### config.mk
export PLATFORM = asap7
export DESIGN_NAME = complex_counter_arbiter
export DESIGN_NICKNAME = d
export VERILOG_FILES = /design/src/rtl/complex_counter_arbiter.sv
export SDC_FILE = /design/constraint.sdc
export NUM_CORES = 1
export LEC_CHECK = 0
export BUFFER_PORTS_ARGS = -buffer_cell BUFx2_ASAP7_75t_R
export CAP_MARGIN = 20
export CORE_MARGIN = 1.5
export CORE_UTILIZATION = 47
export CORNER = BC
export CTS_CLUSTER_DIAMETER = 8
export CTS_CLUSTER_SIZE = 20
export DETAILED_ROUTE_END_ITERATION = 10
export GPL_TIMING_DRIVEN = 0
export PLACE_DENSITY = 0.81
export SYNTH_ARGS = -nofsm -noshare
export SYNTH_HDL_FRONTEND = slang
export SYNTH_SLANG_ARGS = --single-unit
### constraint.sdc
# times in ps, capacitances in fF
create_clock -name CLOCK -period 160 [get_ports CLOCK]
set_clock_uncertainty 5 [all_clocks]
set_input_delay 32 -clock CLOCK [delete_from_list [all_inputs] [get_ports CLOCK]]
set_output_delay 32 -clock CLOCK [all_outputs]
set_load 2 [all_outputs]
### src/rtl/complex_counter_arbiter.sv
// complex_counter_arbiter: grants a shared 3-bit mode-dependent counter to one of
// two requesters, steps it until it reaches the owner's target (or a step limit
// expires), then pulses ACK/ERR back to the owner and rotates priority.
module complex_counter_arbiter #(
  parameter int NSTEP_MAX = 8
) (
  input  logic       CLOCK,
  input  logic       nReset,
  input  logic [1:0] REQ,
  input  logic [1:0] MODE_IN,
  input  logic [2:0] TGT0,
  input  logic [2:0] TGT1,
  input  logic [2:0] COUNT,
  output logic       M,
  output logic       STEP,
  output logic [1:0] GNT,
  output logic [1:0] ACK,
  output logic       ERR,
  output logic       BUSY
);

  localparam logic [1:0] ST_IDLE = 2'b00;
  localparam logic [1:0] ST_RUN  = 2'b01;
  localparam logic [1:0] ST_FIN  = 2'b10;

  localparam logic [3:0] STEP_LIMIT = 4'(NSTEP_MAX);

  logic [1:0] state_r;
  logic [1:0] state_s;
  logic       ptr_r;
  logic       owner_r;
  logic       mode_r;
  logic [2:0] tgt_r;
  logic [3:0] step_cnt_r;
  logic       err_r;

  logic       sel_s;
  logic       hit_s;
  logic       limit_s;
  logic [1:0] owner_oh_s;

  // Owner selection, target hit and step-limit detection
  always_comb begin
    if (REQ == 2'b11) begin
      sel_s = ptr_r;
    end else begin
      sel_s = REQ[1];
    end
    hit_s      = (COUNT == tgt_r);
    limit_s    = ((step_cnt_r + 4'd1) == STEP_LIMIT);
    owner_oh_s = owner_r ? 2'b10 : 2'b01;
  end

  // State register
  always_ff @(posedge CLOCK or negedge nReset) begin
    if (!nReset) begin
      state_r <= ST_IDLE;
    end else begin
      state_r <= state_s;
    end
  end

  // Next-state logic; the unused encoding falls back to IDLE
  always_comb begin
    state_s = ST_IDLE;
    case (state_r)
      ST_IDLE: begin
        if (REQ != 2'b00) begin
          state_s = ST_RUN;
        end else begin
          state_s = ST_IDLE;
        end
      end
      ST_RUN: begin
        if (hit_s || limit_s) begin
          state_s = ST_FIN;
        end else begin
          state_s = ST_RUN;
        end
      end
      ST_FIN:  state_s = ST_IDLE;
      default: state_s = ST_IDLE;
    endcase
  end

  // Job context: latched on grant, step counting in RUN, pointer rotation in FIN
  always_ff @(posedge CLOCK or negedge nReset) begin
    if (!nReset) begin
      ptr_r      <= 1'b0;
      owner_r    <= 1'b0;
      mode_r     <= 1'b0;
      tgt_r      <= 3'd0;
      step_cnt_r <= 4'd0;
      err_r      <= 1'b0;
    end else begin
      case (state_r)
        ST_IDLE: begin
          if (REQ != 2'b00) begin
            owner_r    <= sel_s;
            mode_r     <= MODE_IN[sel_s];
            tgt_r      <= sel_s ? TGT1 : TGT0;
            step_cnt_r <= 4'd0;
            err_r      <= 1'b0;
          end
        end
        ST_RUN: begin
          if (!hit_s) begin
            step_cnt_r <= step_cnt_r + 4'd1;
            if (limit_s) begin
              err_r <= 1'b1;
            end
          end
        end
        ST_FIN: begin
          ptr_r <= ~owner_r;
        end
        default: begin
          ptr_r <= ptr_r;
        end
      endcase
    end
  end

  // Outputs decoded from the registered state and job context
  always_comb begin
    M    = 1'b0;
    STEP = 1'b0;
    GNT  = 2'b00;
    ACK  = 2'b00;
    ERR  = 1'b0;
    BUSY = (state_r != ST_IDLE);
    case (state_r)
      ST_RUN: begin
        M    = mode_r;
        STEP = ~hit_s;
        GNT  = owner_oh_s;
      end
      ST_FIN: begin
        GNT = owner_oh_s;
        ACK = owner_oh_s;
        ERR = err_r;
      end
      default: begin
        GNT = 2'b00;
      end
    endcase
  end

endmodule

======== After elaboration in Yosys (flattened, before gate mapping) ========
Index checks and enable logic that the tools add are counted.
cells by class
  bitwise logic cells ..................... 2
  eq/ne operators ......................... 8
  order comparisons ....................... 1
  $add $sub $neg .......................... 1
  div/mod/pow operators ................... 0
  shift operators ......................... 0
  reductions and logical operators ........ 9
  muxes and demuxes ....................... 20
  multipliers ............................. 0
operators with widths
  kind                   number
  $mux W1                10
  $mux W2                4
  $mux W4                2
  $pmux W4 S2            1
  $ne A2 B2 Y1 const B   3
  $reduce_bool A2 Y1     3
  $add A4 B1 Y4 const B  1
  $eq A2 B2 Y1 const B   2
  $eq A4 B4 Y1 const B   1
  $pmux W2 S2            1
  $reduce_and A4 Y1      1
  $eq A3 B3 Y1           1
  $mux W3                1
  $reduce_and A3 Y1      1
  $eq A2 B1 Y1 const B   1
  $logic_not A2 Y1       1
  $lt A1 B2 Y1 const B   1
  $not A1 Y1             2
  $pmux W1 S2            1
  $reduce_and A2 Y1      1
  $reduce_or A2 Y1       1
  $logic_or A1 B1 Y1     1
word-level totals
  memories kept ........................... 0
  bits in read-only memories .............. 0
  bits in latches ......................... 0
  flip-flop bits (word level) ............. 13
  memory bits (writable) .................. 0
  input bits .............................. 15
  output and inout bits ................... 8

======== Logic depth before layout (Yosys ltp) ========
Gate-level depths: netlist of the first run.
  depth after elaboration ................. 5
  depth in mapped cells ................... 5

======== Worst setup path after synthesis of the first run ========
Ideal clock, no wire load.
  kind .................................... register to register
  start ................................... reg tgt_r[0]
  end ..................................... reg step_cnt_r[2]
  setup slack ............................. 2.2 ps
  library setup time ...................... 14.8 ps
  buffers on the path ..................... 1
  clock period less this slack ............ 157.8 ps
  arrival ................................. 138.0 ps
  data required time ...................... 140.2 ps
  cell stages (with the launch flop) ...... 6
  path through ............................ DFFASRHQNx1 -> XNOR2x1 -> OR3x1 -> BUFx6f -> AOI21x1 -> AO221x2
between the ends
  cells in the longest elaborated chain, start to end .. 3
ends and longest elaborated chain
  item                                RTL line  RTL
  from (decl)                         33        logic [2:0] tgt_r;
  from (signal assigned)              101       tgt_r <= sel_s ? TGT1 : TGT0;
  $eq A3 B3 Y1                        49        hit_s = (COUNT == tgt_r);
  $ne A2 B2 Y1 (no source line)       -
  $reduce_and A3 Y1 (no source line)  -
  to (signal assigned)                108       step_cnt_r <= step_cnt_r + 4'd1;
  to (decl)                           34        logic [3:0] step_cnt_r;
Every way passes these cells.
A chain may end at the register's enable or synchronous reset.

======== Final worst setup path of the first run ========
  start ................................... reg tgt_r[0]
  end ..................................... out STEP
between the ends
  cells in the longest elaborated chain, start to end .. 3
ends and longest elaborated chain
  item          RTL line  RTL
  $eq A3 B3 Y1  49
  $not A1 Y1    135       STEP = ~hit_s;
  $mux W1       132       case (state_r)
  to (decl)     15        output logic STEP,
Every way passes these cells.

==> results.toml, run 1 <==
[layout]
fin_nets = 156
drive_above_1_share_pct = 52.1
synthToLayoutAreaGrowth_pct = 46.9
layout_commonest_cell = "BUFx3"
final_cell_mix = "BUFx3, BUFx2, DFFASRHQNx1, TIEHIx1, AND2x2"
diodes = 0
n_fill_cell = 127
fin_cells = 176

[timing]
finalSetupViolations = 19
fmax_ghz = 5.16
maxSlewViolCount = 0
hold_slack_ps = 8.94
rsz0062_at_grt = "true"
worst_pin_slew_ps = 41.3
finalWorstSetupSlack_ps = -34.0
period_share_pct = 121
hold_viol = 0
final.min_clock_period_ps = 194
relSlewSlack_pct = 87.1

[place]
place_hpwl_um = 182
place.gp.congestion = 0.509
dp.cells = 152
port_buffers = 22

[pwr]
total_power_mw = 0.973
peakVddDrop_mv = 25.3
p_per_area_mw_per_mm2 = 55800
p_leak_nw = 9.61

[logic_synthesis]
yosys.cell_types.count = 19
synth_area_leader_cell = "DFFASRHQNx1"
synth_warnings = 1
postSynthAreaPerCell_um2 = 0.145
syn-cell-area_um2 = 11.9
seq_area_frac_synth_pct = 41.5
synthTopCellsByArea = "DFFASRHQNx1, AND2x2, OA31x2, NAND2x1, AO21x1"
syn_inst = 82
synth_top_area_share_pct = 41.5
synth_seq_cells = 13

[floorplanning]
die_w_um = 8.03
row_count = 18
core-area_um2 = 24.1
ios = 23
die-area_um2 = 64.4
initial_core_util_pct = 49.2
die_h_um = 8.03

[clock_tree]
cts_max_level = 1
cts_tree = "built"
clk_pin_slew_worst_paths_ps = 18
cts_buffer_depth = 2
clkSinkCount = 13
clk_latency_ps = 31
cts_root_buffer = "BUFx2"
numCtsBuffers = 3

[outcome]
status = "finished, violations left"
failed_checks = "negative setup slack"

[setup_path]
reg2reg_setup_slack_ps = -19
end_kind = "primary output"
worstRegToRegCells = 6
max_stage_delay_ps = 50
critPathMaxFanout = 2
required_ps = 123
slowest_stage = "DFFASRHQNx1"
worst-path-buf-inv = 1
cp.arrival_ps = 157
cp_top_family = "flip-flops"
reg2reg_to = "step_cnt_r[2]"
cp-start-kind = "register"
crit_chain = "XNOR2x1, OR3x1, AND2x4, BUFx6f"
path_class = "register to primary output"
reg2reg_from = "state_r[0]"

[global_routing]
grt_use_m2_pct = 8.22
busiest_layer = "M3"
grt_pass1_wl_um = 397
use_m3_pct = 10.2
first_global_vias = 902
grt_overflow = 0
grt_max_degree = 14
grt_usage_pct = 4.78
use_m4_pct = 1.98

[route]
first_pass_iters = 3
num_vias = 970
wl_per_cell_um = 1.52
viasPerCell = 5.51
drc = 0
antenna_left = 0
drtIter0Drc = 13
wl_um = 268

[hold_path]
hold_class = "primary input to asynchronous set/reset pin"

[job]
drv_cap = 0
[flip-flops by register name (all words and copies together) (netlist names)]
| register | flops |
|---|---|
| ptr_r | 1 |
| tgt_r | 3 |
| step_cnt_r | 4 |
| mode_r | 1 |
| owner_r | 1 |
| err_r | 1 |
| state_r | 2 |
[metrics by stage]
| stage | worst slack [ps] | TNS [ps] | util [%] | cell area, um^2 |
|---|---|---|---|---|
| 6_report | -34.0 | -316 | 72.3 | 17.5 |
| 4_1_cts | -37.4 | -224 | 68.7 | 16.6 |
| 3_3_place_gp | -11.1 | -21.5 | 62.4 | 15.1 |
| 3_5_place_dp | -11.5 | -26.1 | 62.4 | 15.1 |
| 2_1_floorplan | 2.21 | 0 | - | 12.4 |
| 5_1_grt | -37.5 | -399 | 72.3 | 17.5 |
[Yosys cell counts, drive strengths merged]
master,instances
AND3,5
OAI21,1
BUF,1
AOI21,4
NOR2,6
AND4,2
XNOR2,3
AND2,12
INV,11
NAND2,7
OA21,2
OA31,4
DFFASRHQN,13
TIEHI,1
AO221,3
AO21,6
OR3,1
[how the worst max path moves through the flow]
stage                  start             to  slack [ps]  cells after the start
floorplan           tgt_r[0]  step_cnt_r[2]           2                      5
global placement    tgt_r[0]           STEP         -11                      5
detailed placement  tgt_r[0]           STEP         -11                      5
CTS                 tgt_r[2]           STEP         -37                      5
global route        tgt_r[0]           STEP         -38                      4
finish              tgt_r[0]           STEP         -34                      4
[metal layers]
metal | wire (um) | vias up
M7 | 0 | -
M6 | 0 | 0
M5 | 12 | 0
M4 | 28 | 12
M3 | 143 | 61
M2 | 85 | 524
M1 | - | 373
[layout make-up]
| class | instances | area, um^2 | area share (%) |
|---|---|---|---|
| tie cells | 13 | 0.569 | 3.26 |
| multi-input cells | 57 | 6.52 | 37.3 |
| well taps | 36 | 1.05 | 6.02 |
| flip-flops and latches | 13 | 4.93 | 28.2 |
| clock buffers | 4 | 0.292 | 1.67 |
| inverters | 11 | 0.525 | 3.01 |
| repair buffers | 42 | 3.57 | 20.5 |
[report_power, final]
group | switching, mW | internal (mW) | leakage, nW
clock | 0.0402 | 0.0332 | 0.174
combinational | 0.263 | 0.371 | 7.96
sequential | 0.0633 | 0.202 | 1.48
total | 0.367 | 0.607 | 9.61
[repair_timing]
item	CTS	global route
endpoints found under the setup margin	15	17
endpoints found under the hold margin	13	0
cloned	1	0
hold buffers	1	0
pin swaps	11	10
setup buffers	9	11
resized for setup	12	3
[cell families (layout without fill, tap and decap cells)]
logic type,after synthesis,in the layout,synth area share [%]
buf+inv,12,57,5.28
compound gates,20,21,22.5
simple gates,33,33,26.0
other cells,1,13,0.368
xor+xnor,3,3,4.42
flops,13,13,41.5
(Power assumes the default switching activity.)
==> inputs of run 2 (changes only) <==
--- a/config.mk
+++ b/config.mk
@@ -8,13 +8,15 @@
 export BUFFER_PORTS_ARGS = -buffer_cell BUFx2_ASAP7_75t_R
 export CAP_MARGIN = 20
 export CORE_MARGIN = 1.5
-export CORE_UTILIZATION = 47
+export CORE_UTILIZATION = 30
 export CORNER = BC
 export CTS_CLUSTER_DIAMETER = 8
 export CTS_CLUSTER_SIZE = 20
 export DETAILED_ROUTE_END_ITERATION = 10
 export GPL_TIMING_DRIVEN = 0
-export PLACE_DENSITY = 0.81
+export PLACE_DENSITY = 0.59
+export REMOVE_ABC_BUFFERS = 1
+export SKIP_LAST_GASP = 1
 export SYNTH_ARGS = -nofsm -noshare
 export SYNTH_HDL_FRONTEND = slang
 export SYNTH_SLANG_ARGS = --single-unit
==> run 2 against run 1 <==
Net effect:
- the flow still finishes with violations (negative setup slack)
- combinational power decreased by 7.7%
- global-route usage decreased by 1.3 points
- setup slack improved by 4.5 ps
- fmax up 2.4%
- critical path depth stayed put
- largest power group unchanged
==> results.toml, run 2 (synthesis gave the netlist of run 1 again) <==
[outcome]
status = "finished, violations left"
failed_checks = "negative setup slack"

[floorplanning]
row_count = 22
initial_core_util_pct = 31.9
core-area_um2 = 37.2
die_w_um = 9.29
ios = 23
die_h_um = 9.29
die-area_um2 = 86.4

[global_routing]
grt_max_degree = 14
grt_pass1_wl_um = 385
first_global_vias = 881
grt_overflow = 0
grt_usage_pct = 3.44

[route]
first_pass_iters = 2
dr_wl_m3_um = 116
top_layer = "M5"
num_vias = 901
viasPerCell = 5.03
drtIter0Drc = 18
antenna_left = 0
wl_per_cell_um = 1.34
dr_wl_m4_um = 21
wl_um = 239
drc = 0
wirelength_m2_um = 90

[setup_path]
path_class = "register to primary output"
slowest_stage = "DFFASRHQNx1"
reg2reg_from = "tgt_r[0]"
worstRegToRegCells = 6
cp_top_family = "flip-flops"
end_kind = "primary output"
worst-path-buf-inv = 1
cp-start-kind = "register"
crit_chain = "XNOR2x1, OR3x2, AND2x4, BUFx6f"
max_stage_delay_ps = 49
reg2reg_to = "step_cnt_r[3]"
cp.arrival_ps = 152
required_ps = 123
reg2reg_setup_slack_ps = -19
critPathMaxFanout = 2

[place]
dp.cells = 159
port_buffers = 22
place_hpwl_um = 180
place.gp.congestion = 0.475
post_dp_cell_area_um2 = 15.1

[pwr]
peakVddDrop_mv = 11.6
p_leak_nw = 9.49
p_per_area_mw_per_mm2 = 53400

[layout]
final_cell_mix = "BUFx3, BUFx2, DFFASRHQNx1, TIEHIx1"
largest_register_ffs = 4
synthToLayoutAreaGrowth_pct = 45.6
reg_top3 = "step_cnt_r x4, tgt_r x3, state_r x2"
top_register = "step_cnt_r"
drive_above_1_share_pct = 51.1
fin_cells = 179
fin_nets = 151
design_area_um2 = 17.3
layout_commonest_cell = "BUFx3"
diodes = 0
n_fill_cell = 195

[clock_tree]
cts_buffer_depth = 2
numCtsBuffers = 3
clk_latency_ps = 31
clkSinkCount = 13
clk_pin_slew_worst_paths_ps = 19
cts_max_level = 1
cts_tree = "built"
cts_root_buffer = "BUFx2"

[job]
drv_cap = 0

[timing]
hold_viol = 0
relSlewSlack_pct = 86.4
rsz0062_at_grt = "true"
maxSlewViolCount = 0
fmax_ghz = 5.28
fin_tns_setup_ps = -293
finalWorstSetupSlack_ps = -29.4
final.min_clock_period_ps = 189
finalSetupViolations = 17
worst_pin_slew_ps = 43.4
period_share_pct = 118

[hold_path]
hold_class = "primary input to asynchronous set/reset pin"
run 2: how the worst max path moves through the flow:
stage,from,end,cells after the start
final,tgt_r[0],STEP,4
after global routing,tgt_r[1],STEP,4
after CTS,tgt_r[2],STEP,4
after detailed placement,tgt_r[0],STEP,4
after global placement,tgt_r[0],STEP,4
after floorplan,tgt_r[0],step_cnt_r[2],4
run 2: final cells by class:
type                    instances  area (um^2)  share of cell area (%)
multi-input cells              57         6.59                    38.1
clock buffers                   4        0.292                    1.68
flip-flops and latches         13         4.93                    28.5
well taps                      44         1.28                    7.41
repair buffers                 37         3.13                    18.1
tie cells                      13        0.569                    3.29
inverters                      11        0.510                    2.95
run 2: metal layers:
layer  vias to the layer above  GRT usage (%)
M1                         361              -
M2                         484           6.70
M3                          42           6.77
M4                          14           1.96
M5                           0           1.40
M6                           0              0
M7                           -              0
run 2: worst reg2reg max path, delay by kind of cell, from the launching register on:
| family | cells | stage delay [ps] |
|---|---|---|
| and+or+nand+nor | 1 | 26 |
| DFF | 1 | 49 |
| buffers and inverters | 2 | 27 |
| AOI/OAI and AO/OA | 2 | 40 |
| xor gates and xnor gates | 1 | 19 |
run 2: per-stage QoR:
stage / hold WS, ps / setup WS (ps) / util, % / total power, mW
floorplan: 10.1 / 0.362 / - / 0.621
CTS: 9.55 / -31.7 / 44.8 / 0.875
detailed placement: 31.3 / -18.0 / 40.7 / 0.704
global route: 9.69 / -34.5 / 46.5 / 0.957
global placement: 31.4 / -17.7 / 40.7 / 0.699
finish: 9.01 / -29.4 / 46.5 / 0.923
run 2: power by group:
part | switching [mW] | internal, mW
Combinational | 0.247 | 0.338
Sequential | 0.0611 | 0.202
Clock | 0.0421 | 0.0333
run 2: what timing repair did:
| action | CTS | global route |
|---|---|---|
| hold buffers | 1 | 0 |
| resized for setup | 12 | 6 |
| endpoints found under the hold margin | 13 | 0 |
| gates cloned | 1 | 0 |
| setup buffers | 9 | 5 |
| pin swaps | 9 | 7 |
| setup endpoints to repair | 17 | 13 |
==> inputs of run 3 (changes only) <==
--- a/config.mk
+++ b/config.mk
@@ -14,8 +14,10 @@
 export CTS_CLUSTER_SIZE = 20
 export DETAILED_ROUTE_END_ITERATION = 10
 export GPL_TIMING_DRIVEN = 0
+export HOLD_SLACK_MARGIN = 12.0
 export PLACE_DENSITY = 0.59
 export REMOVE_ABC_BUFFERS = 1
+export SKIP_CTS_REPAIR_TIMING = 1
 export SKIP_LAST_GASP = 1
 export SYNTH_ARGS = -nofsm -noshare
 export SYNTH_HDL_FRONTEND = slang
==> run 3 against run 2 <==
Net effect:
- fmax decreased by 4.1%
- sequential share of layout area increased by 0.32 points
- clock power decreased by 3%
- design area decreased by 1.1%
- the run still ends with negative setup slack unresolved
- critical path type unchanged
- largest cell class unchanged
- via count decreased by 1.0%
==> results.toml, run 3 (synthesis gave the netlist of run 1 again) <==
[route]
dr_wl_m4_um = 23
wl_um = 232
antenna_left = 0
wl_per_cell_um = 1.30
num_vias = 892
first_pass_iters = 2
dr_wl_m3_um = 104
viasPerCell = 5.01
wirelength_m2_um = 92
drtIter0Drc = 22
drc = 0

[floorplanning]
core-area_um2 = 37.2
row_count = 22
die-area_um2 = 86.4
die_w_um = 9.29
die_h_um = 9.29
ios = 23
initial_core_util_pct = 31.9

[layout]
top_register = "step_cnt_r"
largest_register_ffs = 4
diodes = 0
layout_commonest_cell = "BUFx2"
synthToLayoutAreaGrowth_pct = 44.0
final_cell_mix = "BUFx2, BUFx3, DFFASRHQNx1, TIEHIx1, INVx1"
drive_above_1_share_pct = 50.0
reg_top3 = "step_cnt_r x4, tgt_r x3, state_r x2"
fin_nets = 150
fin_cells = 178

[pwr]
total_power_mw = 0.911
p_leak_nw = 9.01
peakVddDrop_mv = 11.0
p_per_area_mw_per_mm2 = 53200

[timing]
relSlewSlack_pct = 86.9
fin_tns_setup_ps = -219
rsz0062_at_grt = "true"
finalWorstSetupSlack_ps = -37.6
fmax_ghz = 5.06
hold_slack_ps = 20.6
final.min_clock_period_ps = 198
maxSlewViolCount = 0
worst_pin_slew_ps = 41.9
hold_viol = 0
finalSetupViolations = 13
period_share_pct = 123

[outcome]
failed_checks = "negative setup slack"
status = "finished, violations left"

[global_routing]
grt_max_degree = 14
grt_usage_pct = 3.11
first_global_vias = 810
grt_overflow = 0
grt_pass1_wl_um = 351

[setup_path]
cp-start-kind = "register"
required_ps = 123
path_class = "register to primary output"
critPathMaxFanout = 5
critPathCapture = "STEP"
reg2reg_to = "step_cnt_r[3]"
end_kind = "primary output"
cp-startpoint = "tgt_r[2]"
reg2reg_setup_slack_ps = -16
reg2reg_from = "tgt_r[2]"
cp.arrival_ps = 161
worstRegToRegCells = 5

[clock_tree]
cts_tree = "built"
clk_pin_slew_worst_paths_ps = 18
cts_buffer_depth = 2
cts_root_buffer = "BUFx2"
cts_max_level = 1
clkSinkCount = 13
clk_latency_ps = 30
numCtsBuffers = 3

[job]
drv_cap = 0

[place]
place.gp.congestion = 0.475
port_buffers = 22
dp.cells = 159
place_hpwl_um = 180

[hold_path]
hold_class = "primary input to asynchronous set/reset pin"
==> run 3: cell types whose count changed in the layout (fill, tap and decap cells not counted) <==
cell,delta
BUFx3,-2
INVx2,-1
BUFx6f,-1
INVx1,+1
BUFx2,+2
==> run 3: worst min-delay path by stage <==
stage | startpoint | endpoint | slack, ps | depth (start not counted)
final | nReset | step_cnt_r[1] | 21 | 3
after global routing | nReset | step_cnt_r[1] | 21 | 3
after CTS | nReset | step_cnt_r[1] | -2 | 1
after detailed placement | nReset | step_cnt_r[1] | 31 | 1
after global placement | nReset | step_cnt_r[1] | 31 | 1
after floorplan | nReset | err_r | 10 | 0
==> run 3: per-layer routing <==
metal / part of all wire [%] / vias up / GRT usage [%]
M4: 9.9 / 14 / 1.96
M7: 0 / - / 0
M1: - / 359 / -
M3: 45 / 45 / 5.55
M5: 4.7 / 0 / 1.45
M6: 0 / 0 / 0
M2: 40 / 474 / 6.42
==> run 3: worst max-delay path: stages, from the launching register on <==
cell,delay [ps]
DFFASRHQNx1,49
XNOR2x1,19
OR3x2,30
AND2x4,19
BUFx6f,12
==> run 3: area by class of cell <==
| cell class | count | area, um^2 |
|---|---|---|
| clock buffer | 4 | 0.292 |
| inverter | 11 | 0.496 |
| tie | 13 | 0.569 |
| multi-input combinational | 57 | 6.59 |
| tap | 44 | 1.28 |
| fill | 197 | 20.1 |
| sequential | 13 | 4.93 |
| timing repair buffer | 36 | 2.96 |
==> run 3: metrics by stage <==
| stage | utilization, % | cell area (um^2) | setup WS (ps) |
|---|---|---|---|
| 4_1_cts | 41.5 | 15.4 | -54.5 |
| 3_5_place_dp | 40.7 | 15.1 | -18.0 |
| 3_3_place_gp | 40.7 | 15.1 | -17.7 |
| 6_report | 46.0 | 17.1 | -37.6 |
| 5_1_grt | 46.0 | 17.1 | -43.1 |
| 2_1_floorplan | - | 12.3 | 0.362 |
==> run 3: report_power, final <==
part | internal, mW | switching (mW)
logic | 0.331 | 0.243
registers | 0.202 | 0.0614
clock network | 0.0333 | 0.0403
total | 0.567 | 0.344
